===== config.mk =====
export PLATFORM = asap7
export DESIGN_NAME = iq_decimator
export DESIGN_NICKNAME = d
export VERILOG_FILES = /design/src/rtl/iq_decimator.sv
export SDC_FILE = /design/constraint.sdc
export NUM_CORES = 1
export LEC_CHECK = 0
export ABC_AREA = 0
export BUFFER_PORTS_ARGS = -buffer_cell BUFx2_ASAP7_75t_R
export CORE_MARGIN = 2
export CORE_UTILIZATION = 64
export CORNER = WC
export DETAILED_ROUTE_END_ITERATION = 7
export HOLD_SLACK_MARGIN = 5.0
export PLACE_DENSITY = 0.88
export SLEW_MARGIN = 30
export SYNTH_ARGS = -nofsm -noshare
export SYNTH_HDL_FRONTEND = slang
export SYNTH_SLANG_ARGS = --single-unit

===== constraint.sdc =====
# times in ps, capacitances in fF
create_clock -name Clk -period 1200 [get_ports Clk]
set_input_delay 240 -clock Clk [delete_from_list [all_inputs] [get_ports Clk]]
set_output_delay 240 -clock Clk [all_outputs]
set_load 1 [all_outputs]

===== src/rtl/iq_decimator.sv =====
`default_nettype none
// ============================================================================
// Module   : iq_decimator
// Purpose  : Boxcar-averaging I/Q decimator (D = 2^LOG2_DECIM) between the
//            sample FIFO and a push/stop downstream stage.
// Options  : DECIM_ROUND_EN - round half up before the shift (else truncate).
// Revision : 1.0 - initial release
// ============================================================================

package iq_decimator_pkg;
    typedef struct packed {
        logic signed [23:0] I;
        logic signed [23:0] Q;
    } Samp;
endpackage

module iq_decimator
    import iq_decimator_pkg::*;
#(
    parameter int LOG2_DECIM = 2
) (
    input  logic               Clk,
    input  logic               Reset,
    input  Samp                fifo_samp,
    input  logic               fifo_empty,
    output logic               fifo_PullOut,
    output logic signed [23:0] SampOutI,
    output logic signed [23:0] SampOutQ,
    output logic               PushOut,
    input  logic               StopOut
);
    localparam int c_DECIM = 1 << LOG2_DECIM;
    localparam int c_CW    = (LOG2_DECIM == 0) ? 1 : LOG2_DECIM;
    localparam int c_AW    = 24 + LOG2_DECIM;
    localparam logic [c_CW-1:0] c_LAST = c_CW'(c_DECIM - 1);
`ifdef DECIM_ROUND_EN
    localparam logic signed [c_AW-1:0] c_ROUND = c_AW'(c_DECIM >> 1);
`else
    localparam logic signed [c_AW-1:0] c_ROUND = '0;
`endif

    typedef enum logic [0:0] {
        ST_ACCUM = 1'b0,
        ST_OUT   = 1'b1
    } state_t;

    state_t                   r_state;
    state_t                   w_next_state;
    logic [c_CW-1:0]          r_count;
    logic signed [c_AW-1:0]   r_acc_i;
    logic signed [c_AW-1:0]   r_acc_q;
    logic signed [23:0]       r_samp_i;
    logic signed [23:0]       r_samp_q;
    logic                     w_pull;
    logic                     w_last;
    logic signed [c_AW-1:0]   w_in_i;
    logic signed [c_AW-1:0]   w_in_q;
    logic signed [c_AW-1:0]   w_sum_i;
    logic signed [c_AW-1:0]   w_sum_q;
    logic signed [23:0]       w_out_i;
    logic signed [23:0]       w_out_q;

    // The accumulator width already covers D full-scale samples plus the
    // rounding offset, so the shifted result always fits in 24 bits.
    assign w_in_i  = c_AW'($signed(fifo_samp.I));
    assign w_in_q  = c_AW'($signed(fifo_samp.Q));
    assign w_sum_i = r_acc_i + w_in_i;
    assign w_sum_q = r_acc_q + w_in_q;
    assign w_out_i = 24'((w_sum_i + c_ROUND) >>> LOG2_DECIM);
    assign w_out_q = 24'((w_sum_q + c_ROUND) >>> LOG2_DECIM);
    assign w_last  = (r_count == c_LAST);

    always_comb begin
        w_next_state = r_state;
        w_pull       = 1'b0;
        case (r_state)
            ST_ACCUM: begin
                w_pull = !fifo_empty && !Reset;
                if (w_pull && w_last) begin
                    w_next_state = ST_OUT;
                end
            end
            ST_OUT: begin
                if (!StopOut) begin
                    w_next_state = ST_ACCUM;
                end
            end
            default: w_next_state = ST_ACCUM;
        endcase
    end

    always_ff @(posedge Clk) begin
        if (Reset) begin
            r_state  <= ST_ACCUM;
            r_count  <= '0;
            r_acc_i  <= '0;
            r_acc_q  <= '0;
            r_samp_i <= '0;
            r_samp_q <= '0;
        end else begin
            r_state <= w_next_state;
            if (w_pull) begin
                if (w_last) begin
                    r_samp_i <= w_out_i;
                    r_samp_q <= w_out_q;
                    r_acc_i  <= '0;
                    r_acc_q  <= '0;
                    r_count  <= '0;
                end else begin
                    r_acc_i  <= w_sum_i;
                    r_acc_q  <= w_sum_q;
                    r_count  <= r_count + c_CW'(1);
                end
            end
        end
    end

    assign fifo_PullOut = w_pull;
    assign PushOut      = (r_state == ST_OUT);
    assign SampOutI     = r_samp_i;
    assign SampOutQ     = r_samp_q;

endmodule
`default_nettype wire


==> results.tsv, run 1 <==
stage	metric	value	unit
synthesis	syn-mean-instance-area	0.123	µm²
timing	worst_pin_slew	202	ps
timing	tns	0	ps
timing	worst_slew_slack_as_a_fraction_of_its_limit	37.0	%
drt	route.detailed.vias_per_inst	7.61	
drt	drc	0	
timing	setup_slack	377	ps
pwr	vdd_drop_max	0.820	mV
place	numPlacedInstances	1066	
finish	footprint_of_the_multi_input_gates	71.8	µm²
pwr	power_density	2140	nW/µm²
clock_tree	tritoncts_num_sinks	103	
synthesis	synth_top_cells_by_count	124 x INVx1_ASAP7_75t_R, 103 x DFFHQNx1_ASAP7_75t_R, 84 x AND2x2_ASAP7_75t_R	
timing	grt_setup_unrepaired	no	
clock_tree	cts.hold.buffers_added	0	
global_routing	wire_length_of_the_first_global_routing_pass	3670	µm
pwr	lkg_pwr	1.62	µW
clock_tree	cts.path.max_buffers	2	
timing	post-route-period-util	68.6	%
timing	worst_hold_slack	78.8	ps
clock_tree	cts-root-buf	BUFx4_ASAP7_75t_R	
timing	maxClockFrequency	1.22	GHz
global_routing	leftover_overflow_at_the_end_of_global_routing	0	
die	initial_utilization	66.5	%
drt	overall_via_count_from_detail_route	8249	
drt	dr.pass1.iters	4	
synthesis	synth-seq-area-share	27.3	%
setup_path	endpoint_kind	output pin	
setup_path	critPathLaunchType	input port	
die	core_area	165	µm²
setup_path	cp_data_arrival_time	583	ps
finish	final_layout_size_suffix_gt1_share	43.5	%
synthesis	synth_area_leader_cell	DFFHQNx1_ASAP7_75t_R	
drt	routed_wire_length_on_m4	254	µm
global_routing	grt_start_max_net_pins	38	
finish	antennaDiodeCount	0	
finish	final.fill_count	888	
timing	maxSlewViolCount	0	
synthesis	yosys.cell_count.top_type	INVx1_ASAP7_75t_R	
synthesis	dominant_register_cell_in_the_synthesized_netlist	DFFHQNx1_ASAP7_75t_R	
clock_tree	cts_tree	done	
clock_tree	clock_latency	99	ps
setup_path	critical_path_peak_fanout	37	
finish	synthToLayoutAreaGrowth	10.3	%
global_routing	grt_pass1_vias	7467	
die	die_h	17.1	µm
finish	postLayoutCellArea	121	µm²
worst_hold_path	min_path_type	flop to flop	
clock_tree	postCtsSetupRepairBufs	0	
drt	wl_per_cell	2.10	µm
drt	route.antenna.remaining_nets	0	
synthesis	asyncSetResetFlopFracSynth	0	%
timing	skew	7.85	ps
finish	fin_cells	1084	
worst_hold_path	timing.hold.worst.start	r_acc_q[17]	
clock_tree	tritoncts.num_buffers	9	
die	floorplan.die_area	293	µm²
timing	setup_viol_count_final	0	
drt	detail_route.wirelength	2280	µm
die	die-width	17.1	µm
synthesis	post-synth-top-area-fraction	27.3	%
die	placementRows	47	
clock_tree	clk_pin_slew_worst_paths	43	ps
place	port_buffers	101	
finish	nets	1039	
clock_tree	postCtsResizedCells	0	
setup_path	reg2reg_setup_slack	548	ps
setup_path	worstSetupPathType	input port to output pin	
drt	drt_iter0_markers	156	
place	cell_area_after_placement	119	µm²
synthesis	nets_in_the_synthesized_netlist	946	
place	dp_hpwl	1800	µm
job	drv.max_cap_violation_count	0	
setup_path	timing.critical_path.required	960	ps
place	gp_congestion	0.594	
setup_path	timing.rr.end	r_acc_q[24]	
setup_path	reg2reg_depth	13	
drt	wirelength_m2	867	µm
synthesis	syn_area	110	µm²
timing	final_hold_vios	0	
outcome	outcome	finished, final reports clean	
synthesis	netlist_instances	892	
synthesis	synth.lib_cells_used.distinct	37	
finish	register_area	30.0	µm²
global_routing	grt.total_usage	9.28	%
clock_tree	cts-htree-levels	3	
drt	routed-wl-m3	1100	µm
synthesis	synth-seq-cells	103	
synthesis	synthTopCellsByArea	DFFHQNx1_ASAP7_75t_R 27%, XNOR2x2_ASAP7_75t_R 12%, AND2x2_ASAP7_75t_R 6.7%	
worst_hold_path	min_delay_worst_endpoint	r_acc_q[17]	
setup_path	r2r_start	r_acc_q[0]	
timing	final_period_minus_worst_setup_slack	823	ps
die	ios	102	
place	post-place-ws	383	ps
synthesis	ys_warn_count	1	
worst_hold_path	min_delay_path_depth	1	
[power breakdown]
part / internal (µW) / switching, µW
combinational: 60.7 / 52.7
sequential: 90.8 / 7.33
clock: 19.1 / 27.3
[per-stage QoR]
step                      total power [µW]  utilization [%]
after floorplan                        201                -
after detailed placement               216             72.1
after global routing                   267             73.4
after global placement                 214             71.4
after CTS                              259             73.2
final                                  259             73.4
[critical path, cell delays in order]
cell                delay [ps]
BUFx2_ASAP7_75t_R           73
INVx2_ASAP7_75t_R          129
AND3x1_ASAP7_75t_R          87
BUFx2_ASAP7_75t_R           45
[sequential cells by signal, indices dropped and copies added, names as in the netlist]
| name | cells |
|---|---|
| r_acc_i | 26 |
| r_acc_q | 26 |
| SampOutI | 24 |
| SampOutQ | 24 |
| r_count | 2 |
| PushOut | 1 |
[worst max path at each step]
stage | startpoint | slack (ps) | endpoint | cells after the start
3_5_place_dp | Reset | 383 | fifo_PullOut | 4
4_1_cts | Reset | 382 | fifo_PullOut | 4
3_3_place_gp | Reset | 354 | r_acc_i[0] | 6
2_1_floorplan | fifo_samp[0] | 459 | r_acc_q[24] | 12
5_1_grt | Reset | 362 | fifo_PullOut | 4
6_report | Reset | 377 | fifo_PullOut | 4
[cell usage in the layout, fill, tap and decap left out, types with 3 or more instances in the layout]
cell type and instances:
BUFx3_ASAP7_75t_R 4, AND2x2_ASAP7_75t_R 84, MAJx2_ASAP7_75t_R 30, INVx1_ASAP7_75t_R 123, BUFx10_ASAP7_75t_R 4, XOR2x2_ASAP7_75t_R 16, OR2x2_ASAP7_75t_R 23, OA21x2_ASAP7_75t_R 23
XNOR2x2_ASAP7_75t_R 83, OA211x2_ASAP7_75t_R 25, BUFx2_ASAP7_75t_R 105, AO32x1_ASAP7_75t_R 6, BUFx4_ASAP7_75t_R 9, AO21x2_ASAP7_75t_R 3, AO22x1_ASAP7_75t_R 16, NAND2x1_ASAP7_75t_R 26
AO21x1_ASAP7_75t_R 67, AND4x1_ASAP7_75t_R 6, BUFx6f_ASAP7_75t_R 5, OAI21x1_ASAP7_75t_R 55, DFFHQNx1_ASAP7_75t_R 103, AND3x1_ASAP7_75t_R 32, OR3x1_ASAP7_75t_R 59, NOR2x1_ASAP7_75t_R 9
XNOR2x1_ASAP7_75t_R 5, AO31x2_ASAP7_75t_R 4, AOI21x1_ASAP7_75t_R 6, AO221x1_ASAP7_75t_R 8, OAI22x1_ASAP7_75t_R 26, AOI211x1_ASAP7_75t_R 5
[per-layer routing]
metal	up-vias	track usage [%]	share of wire, %
M1	3201	-	-
M7	-	0	0
M2	4468	21.4	38
M5	0	1.88	2.5
M4	58	3.14	11
M3	522	18.5	48
M6	0	0	0
[cell families (layout without fill, tap and decap cells)]
| kind of cell | after synthesis | after routing | share of synthesized area (%) |
|---|---|---|---|
| AOI/OAI and AO/OA | 252 | 252 | 26.8 |
| and+or+nand+nor | 242 | 242 | 19.4 |
| buffers and inverters | 159 | 257 | 7.32 |
| xor gates and xnor gates | 104 | 104 | 15.2 |
| DFF | 103 | 103 | 27.3 |
| adders and majority gates | 32 | 32 | 3.95 |
[layout make-up]
type / count / area share (%)
Clock buffer: 13 / 1.25
Clock inverter: 3 / 0.229
Inverter: 125 / 4.56
Multi-Input combinational cell: 630 / 59.2
Sequential cell: 103 / 24.8
Tap cell: 94 / 2.26
Timing Repair Buffer: 116 / 7.67
Note: power is estimated with default switching activity, not from simulation.
==> inputs of run 2 (changes only) <==
--- a/config.mk
+++ b/config.mk
@@ -8,11 +8,11 @@
 export ABC_AREA = 0
 export BUFFER_PORTS_ARGS = -buffer_cell BUFx2_ASAP7_75t_R
 export CORE_MARGIN = 2
-export CORE_UTILIZATION = 64
+export CORE_UTILIZATION = 54
 export CORNER = WC
 export DETAILED_ROUTE_END_ITERATION = 7
 export HOLD_SLACK_MARGIN = 5.0
-export PLACE_DENSITY = 0.88
+export PLACE_DENSITY = 0.79
 export SLEW_MARGIN = 30
 export SYNTH_ARGS = -nofsm -noshare
 export SYNTH_HDL_FRONTEND = slang
==> constraint.sdc (replaced) <==
# times in ps, capacitances in fF
create_clock -name Clk -period 740 [get_ports Clk]
set_input_delay 148 -clock Clk [delete_from_list [all_inputs] [get_ports Clk]]
set_output_delay 148 -clock Clk [all_outputs]
set_load 1 [all_outputs]
==> run 2 against run 1 <==
Sequential share of layout area shrank 0.13 points. First-iteration DRC count grew 2.6%. Largest cell class unchanged. Critical endpoint is now r_acc_i[18]. Sequential power rose by 62%. Critical path type is now flop to flop. Largest power group unchanged. Routed wire length increased by 0.88%.
==> results.tsv, run 2 (synthesis results as in run 1) <==
stage	metric	value	unit
setup_path	cell_at_the_slowest_stage_of_the_critical_path	DFFHQNx1_ASAP7_75t_R	
setup_path	reg2reg_depth	13	
drt	routed_wire_length_on_m4	230	µm
clock_tree	cts.hold.buffers_added	0	
pwr	power_density	3580	nW/µm²
timing	skew	8.15	ps
setup_path	critical_path_peak_fanout	4	
die	floorplan.die_area	334	µm²
timing	worst_hold_slack	78.1	ps
setup_path	critPathLaunchType	flop	
setup_path	r2r_start	r_acc_i[0]	
setup_path	timing.rr.end	r_acc_i[18]	
worst_hold_path	min_path_type	flop to flop	
setup_path	worstPathBufferInverterCount	2	
clock_tree	postCtsSetupRepairBufs	0	
job	drv.max_cap_violation_count	0	
timing	tns	0	ps
die	die_h	18.3	µm
clock_tree	cts.path.max_buffers	2	
finish	layout_commonest_cell	INVx1_ASAP7_75t_R	
clock_tree	tritoncts.num_buffers	9	
timing	final_hold_vios	0	
finish	antennaDiodeCount	0	
timing	worst_slew_slack_as_a_fraction_of_its_limit	35.5	%
drt	dr.pass1.iters	4	
worst_hold_path	min_delay_worst_endpoint	r_acc_q[11]	
timing	final_period_minus_worst_setup_slack	641	ps
die	placementRows	52	
place	dp_hpwl	1780	µm
drt	drc	0	
clock_tree	tritoncts_num_sinks	103	
setup_path	cp_data_arrival_time	719	ps
setup_path	timing.critical_path.required	818	ps
finish	top_library_cells_by_usage_in_the_layout_fill_and_taps_aside	123 x INVx1_ASAP7_75t_R, 107 x BUFx2_ASAP7_75t_R, 103 x DFFHQNx1_ASAP7_75t_R	
finish	nets	1040	
timing	setup_viol_count_final	0	
setup_path	cp_top_family	compound AO/OA/AOI/OAI gates	
drt	wl_per_cell	2.10	µm
finish	top_registers	r_acc_i x26, r_acc_q x26	
setup_path	crit_path_start	r_acc_i[0]	
timing	post-route-period-util	86.6	%
finish	synthToLayoutAreaGrowth	10.9	%
drt	wirelength_m2	875	µm
die	initial_utilization	55.1	%
worst_hold_path	min_delay_path_depth	1	
place	gp_congestion	0.561	
setup_path	worstPathCellList	INVx1 -> AND2x2 -> FAx1 -> INVx1 -> MAJx2 -> AO21x1 -> AO21x1 -> AO21x1 -> AO21x1 -> AO21x1 -> XOR2x2 -> AND3x1 -> AO21x1	
global_routing	grt_start_max_net_pins	54	
finish	register_area	30.0	µm²
place	port_buffers	101	
global_routing	leftover_overflow_at_the_end_of_global_routing	0	
setup_path	worst_path_largest_cell_delay	89	ps
clock_tree	cts_tree	done	
drt	route.antenna.remaining_nets	0	
drt	drt_iter0_markers	160	
die	die-width	18.3	µm
pwr	vdd_drop_max	1.77	mV
setup_path	endpoint_kind	flop	
drt	overall_via_count_from_detail_route	8143	
clock_tree	postCtsResizedCells	0	
global_routing	grt_pass1_vias	7374	
finish	footprint_of_the_multi_input_gates	71.8	µm²
clock_tree	clock_latency	100	ps
clock_tree	cts-htree-levels	3	
clock_tree	clk_pin_slew_worst_paths	45	ps
timing	maxSlewViolCount	0	
drt	route.detailed.vias_per_inst	7.44	
worst_hold_path	timing.hold.worst.start	r_acc_q[11]	
die	core_area	199	µm²
setup_path	worstSetupPathType	flop to flop	
finish	final.fill_count	1095	
timing	grt_setup_unrepaired	no	
drt	detail_route.wirelength	2300	µm
die	ios	102	
drt	routed-wl-m3	1100	µm
global_routing	grt.total_usage	8.18	%
pwr	lkg_pwr	1.63	µW
setup_path	reg2reg_setup_slack	99	ps
finish	final_layout_size_suffix_gt1_share	43.6	%
setup_path	cell_repeated_most_along_the_worst_path	AO21x1_ASAP7_75t_R	
timing	maxClockFrequency	1.56	GHz
timing	worst_pin_slew	206	ps
global_routing	wire_length_of_the_first_global_routing_pass	3660	µm
clock_tree	cts-root-buf	BUFx4_ASAP7_75t_R	
outcome	outcome	finished, final reports clean	
-- run 2: cell count changes in the layout (fill, tap and decap cells not counted), moves of 2 or more --
cell / change
BUFx5_ASAP7_75t_R: +2
BUFx2_ASAP7_75t_R: +2
INVx5_ASAP7_75t_R: -2
BUFx10_ASAP7_75t_R: -2
BUFx24_ASAP7_75t_R: +2
-- run 2: layer usage --
layer  GRT usage, %  vias up  share of wire [%]
M1                -     3201                  -
M2             18.2     4434                 38
M3             16.3      427                 48
M4             2.62       81                 10
M5             2.57        0                3.8
M6                0        0                  0
M7                0        -                  0
-- run 2: worst reg2reg max path: stages, from the launching register on --
cell	delay (ps)
DFFHQNx1_ASAP7_75t_R	89
INVx1_ASAP7_75t_R	24
AND2x2_ASAP7_75t_R	38
FAx1_ASAP7_75t_R	44
INVx1_ASAP7_75t_R	30
MAJx2_ASAP7_75t_R	46
AO21x1_ASAP7_75t_R	38
AO21x1_ASAP7_75t_R	46
AO21x1_ASAP7_75t_R	48
AO21x1_ASAP7_75t_R	54
AO21x1_ASAP7_75t_R	47
XOR2x2_ASAP7_75t_R	57
AND3x1_ASAP7_75t_R	37
AO21x1_ASAP7_75t_R	25
-- run 2: worst max path at each step --
stage	slack, ps	end	depth (start not counted)
4_1_cts	100	r_acc_q[24]	13
3_5_place_dp	29	r_acc_q[24]	13
6_report	99	r_acc_i[18]	13
3_3_place_gp	33	r_acc_q[24]	13
2_1_floorplan	91	r_acc_q[24]	12
5_1_grt	76	r_acc_q[24]	13
-- run 2: area by class of cell --
type,instances,share of cell area [%]
tap,104,2.49
multi-input combinational,630,58.9
sequential,103,24.6
inverter,125,4.53
clock buffer,14,1.83
clock inverter,2,0.120
timing repair buffer,117,7.45
-- run 2: per-stage QoR --
step | setup WS [ps] | instances | area (µm²) | util, % | power [µW]
after floorplan | 91.1 | 892 | 110 | - | 325
after global placement | 33.1 | 1073 | 119 | 59.5 | 348
after detailed placement | 29.3 | 1077 | 119 | 59.8 | 349
after CTS | 100 | 1093 | 122 | 61.0 | 438
after global routing | 75.7 | 1095 | 122 | 61.1 | 451
final | 98.9 | 1095 | 122 | 61.1 | 437
-- run 2: where the power goes --
part / switching [µW] / internal [µW]
registers: 11.8 / 147
logic: 85.6 / 98.6
clock network: 44.5 / 47.5
total: 142 / 293
==> inputs of run 3 (changes only) <==
--- a/config.mk
+++ b/config.mk
@@ -12,7 +12,7 @@
 export CORNER = WC
 export DETAILED_ROUTE_END_ITERATION = 7
 export HOLD_SLACK_MARGIN = 5.0
-export PLACE_DENSITY = 0.79
+export PLACE_DENSITY = 0.81
 export SLEW_MARGIN = 30
 export SYNTH_ARGS = -nofsm -noshare
 export SYNTH_HDL_FRONTEND = slang
==> constraint.sdc (replaced) <==
# times in ps, capacitances in fF
create_clock -name Clk -period 510 [get_ports Clk]
set_input_delay 102 -clock Clk [delete_from_list [all_inputs] [get_ports Clk]]
set_output_delay 102 -clock Clk [all_outputs]
set_load 1 [all_outputs]
==> run 3 against run 2 <==
The flow now finishes with violations (negative setup slack). Worst hold slack lost 43 ps. First-iteration DRC count shrank 21%. Critical endpoint is now r_acc_q[24]. Critical path depth is the same. Via count grew 11%. Largest cell class unchanged. Die area is the same. Clock power grew 26%.
==> results.tsv, run 3 (synthesis results as in run 1) <==
stage	metric	value	unit
outcome	outcome	finished, violations left	
outcome	violations	negative setup slack	
global_routing	grt.total_usage	8.92	%
setup_path	worstPathCellList	INVx1 -> AND2x2 -> FAx1 -> INVx1 -> MAJx2 -> MAJx2 -> AO21x1 -> AO21x1 -> AO221x1 -> AO21x1 -> XOR2x2 -> AND3x1 -> AO21x2	
clock_tree	tritoncts.num_buffers	9	
setup_path	cp_top_family	compound AO/OA/AOI/OAI gates	
drt	route.detailed.vias_per_inst	6.84	
timing	setup_viol_count_final	72	
die	die-width	18.3	µm
timing	skew	7.46	ps
timing	final_hold_vios	0	
setup_path	worstPathBufferInverterCount	2	
finish	fin_cells	1326	
timing	final_period_minus_worst_setup_slack	609	ps
worst_hold_path	min_path_type	input port to flop	
setup_path	cell_repeated_most_along_the_worst_path	AO21x1_ASAP7_75t_R	
drt	overall_via_count_from_detail_route	9071	
drt	wl_per_cell	1.89	µm
clock_tree	tritoncts_num_sinks	103	
finish	antennaDiodeCount	0	
global_routing	grt_start_max_net_pins	38	
setup_path	timing.critical_path.required	589	ps
setup_path	endpoint_kind	flop	
timing	worst_slew_slack_as_a_fraction_of_its_limit	35.0	%
global_routing	grt_pass1_vias	8509	
setup_path	cell_at_the_slowest_stage_of_the_critical_path	DFFHQNx1_ASAP7_75t_R	
setup_path	critPathLaunchType	flop	
pwr	vdd_drop_max	1.96	mV
place	port_buffers	101	
pwr	power_density	4950	nW/µm²
timing	maxClockFrequency	1.64	GHz
drt	routed-wl-m3	1250	µm
finish	postLayoutCellArea	139	µm²
drt	routed_wire_length_on_m4	243	µm
drt	detail_route.wirelength	2510	µm
drt	route.antenna.remaining_nets	0	
global_routing	leftover_overflow_at_the_end_of_global_routing	0	
clock_tree	clock_latency	100	ps
timing	worst_pin_slew	208	ps
die	core_area	199	µm²
place	cell_area_after_placement	135	µm²
setup_path	cp_data_arrival_time	688	ps
clock_tree	cts.path.max_buffers	2	
clock_tree	cts-root-buf	BUFx4_ASAP7_75t_R	
finish	top_registers	r_acc_i x26, r_acc_q x26	
timing	grt_setup_unrepaired	yes	
finish	final_layout_size_suffix_gt1_share	55.2	%
clock_tree	clk_pin_slew_worst_paths	46	ps
finish	synthToLayoutAreaGrowth	26.8	%
die	initial_utilization	55.1	%
drt	drc	0	
finish	top_library_cells_by_usage_in_the_layout_fill_and_taps_aside	292 x BUFx2_ASAP7_75t_R, 121 x INVx1_ASAP7_75t_R, 103 x DFFHQNx1_ASAP7_75t_R	
finish	layout_commonest_cell	BUFx2_ASAP7_75t_R	
die	placementRows	52	
setup_path	worstSetupPathType	flop to flop	
clock_tree	cts_tree	done	
timing	setup_slack	-98.8	ps
drt	wirelength_m2	925	µm
clock_tree	cts-htree-levels	3	
drt	dr.pass1.iters	4	
die	die_h	18.3	µm
pwr	lkg_pwr	1.96	µW
finish	final.fill_count	1005	
die	floorplan.die_area	334	µm²
clock_tree	cts.hold.buffers_added	0	
drt	drt_iter0_markers	126	
place	dp_hpwl	1950	µm
job	drv.max_cap_violation_count	0	
timing	maxSlewViolCount	0	
die	ios	102	
finish	utilization_of_the_core_after_routing	69.9	%
finish	nets	1271	
place	numPlacedInstances	1289	
setup_path	critical_path_peak_fanout	3	
place	gp_congestion	0.583	
timing	post-route-period-util	119	%
global_routing	wire_length_of_the_first_global_routing_pass	4010	µm
setup_path	worst_path_largest_cell_delay	89	ps
run 3: area by class of cell:
type                    count  area (µm²)  share of cell area (%)
well taps                 104        3.03                    2.18
multi-input cells         630        72.1                    51.8
repair buffers            348        26.7                    19.2
clock inverters             4       0.292                   0.209
flip-flops and latches    103        30.0                    21.5
inverters                 125        5.55                    3.99
clock buffers              12        1.63                    1.17
run 3: what timing repair did:
| action | CTS | global route |
|---|---|---|
| gates resized for setup | 28 | 26 |
| pin swaps | 39 | 34 |
| endpoints found under the setup margin | 69 | 70 |
| setup buffers | 13 | 13 |
run 3: routing by layer:
layer	vias to the layer above	global-route usage, %	share of wire, %
M6	0	0	0
M1	3665	-	-
M4	89	2.27	9.7
M7	-	0	0
M3	529	18.9	50
M2	4788	19.3	37
M5	0	2.56	3.9
run 3: worst paths after layout:
kind / end / slack [ps] / from / cells past startpoint
setup / recovery: r_acc_q[24] / -99 / r_acc_q[0] / 13
hold / removal: PushOut / 35 / StopOut / 2
setup reg to reg: r_acc_q[24] / -99 / r_acc_q[0] / 13
hold reg to reg: r_acc_q[17] / 82 / r_acc_q[17] / 1
run 3: metrics by stage:
step	worst slack [ps]	total power (µW)	setup TNS [ps]	hold slack, ps
after global placement	-119	564	-3760	76.9
after detailed placement	-121	568	-3946	80.8
after global routing	-119	712	-4942	25.3
after floorplan	-91.8	471	-933	74.7
final	-98.8	690	-3740	34.7
after CTS	-93.3	683	-2549	31.1
run 3: report_power, final:
group          internal [µW]  switching, µW
sequential               214           12.6
combinational            199            147
clock                   50.9           65.0
total                    464            224
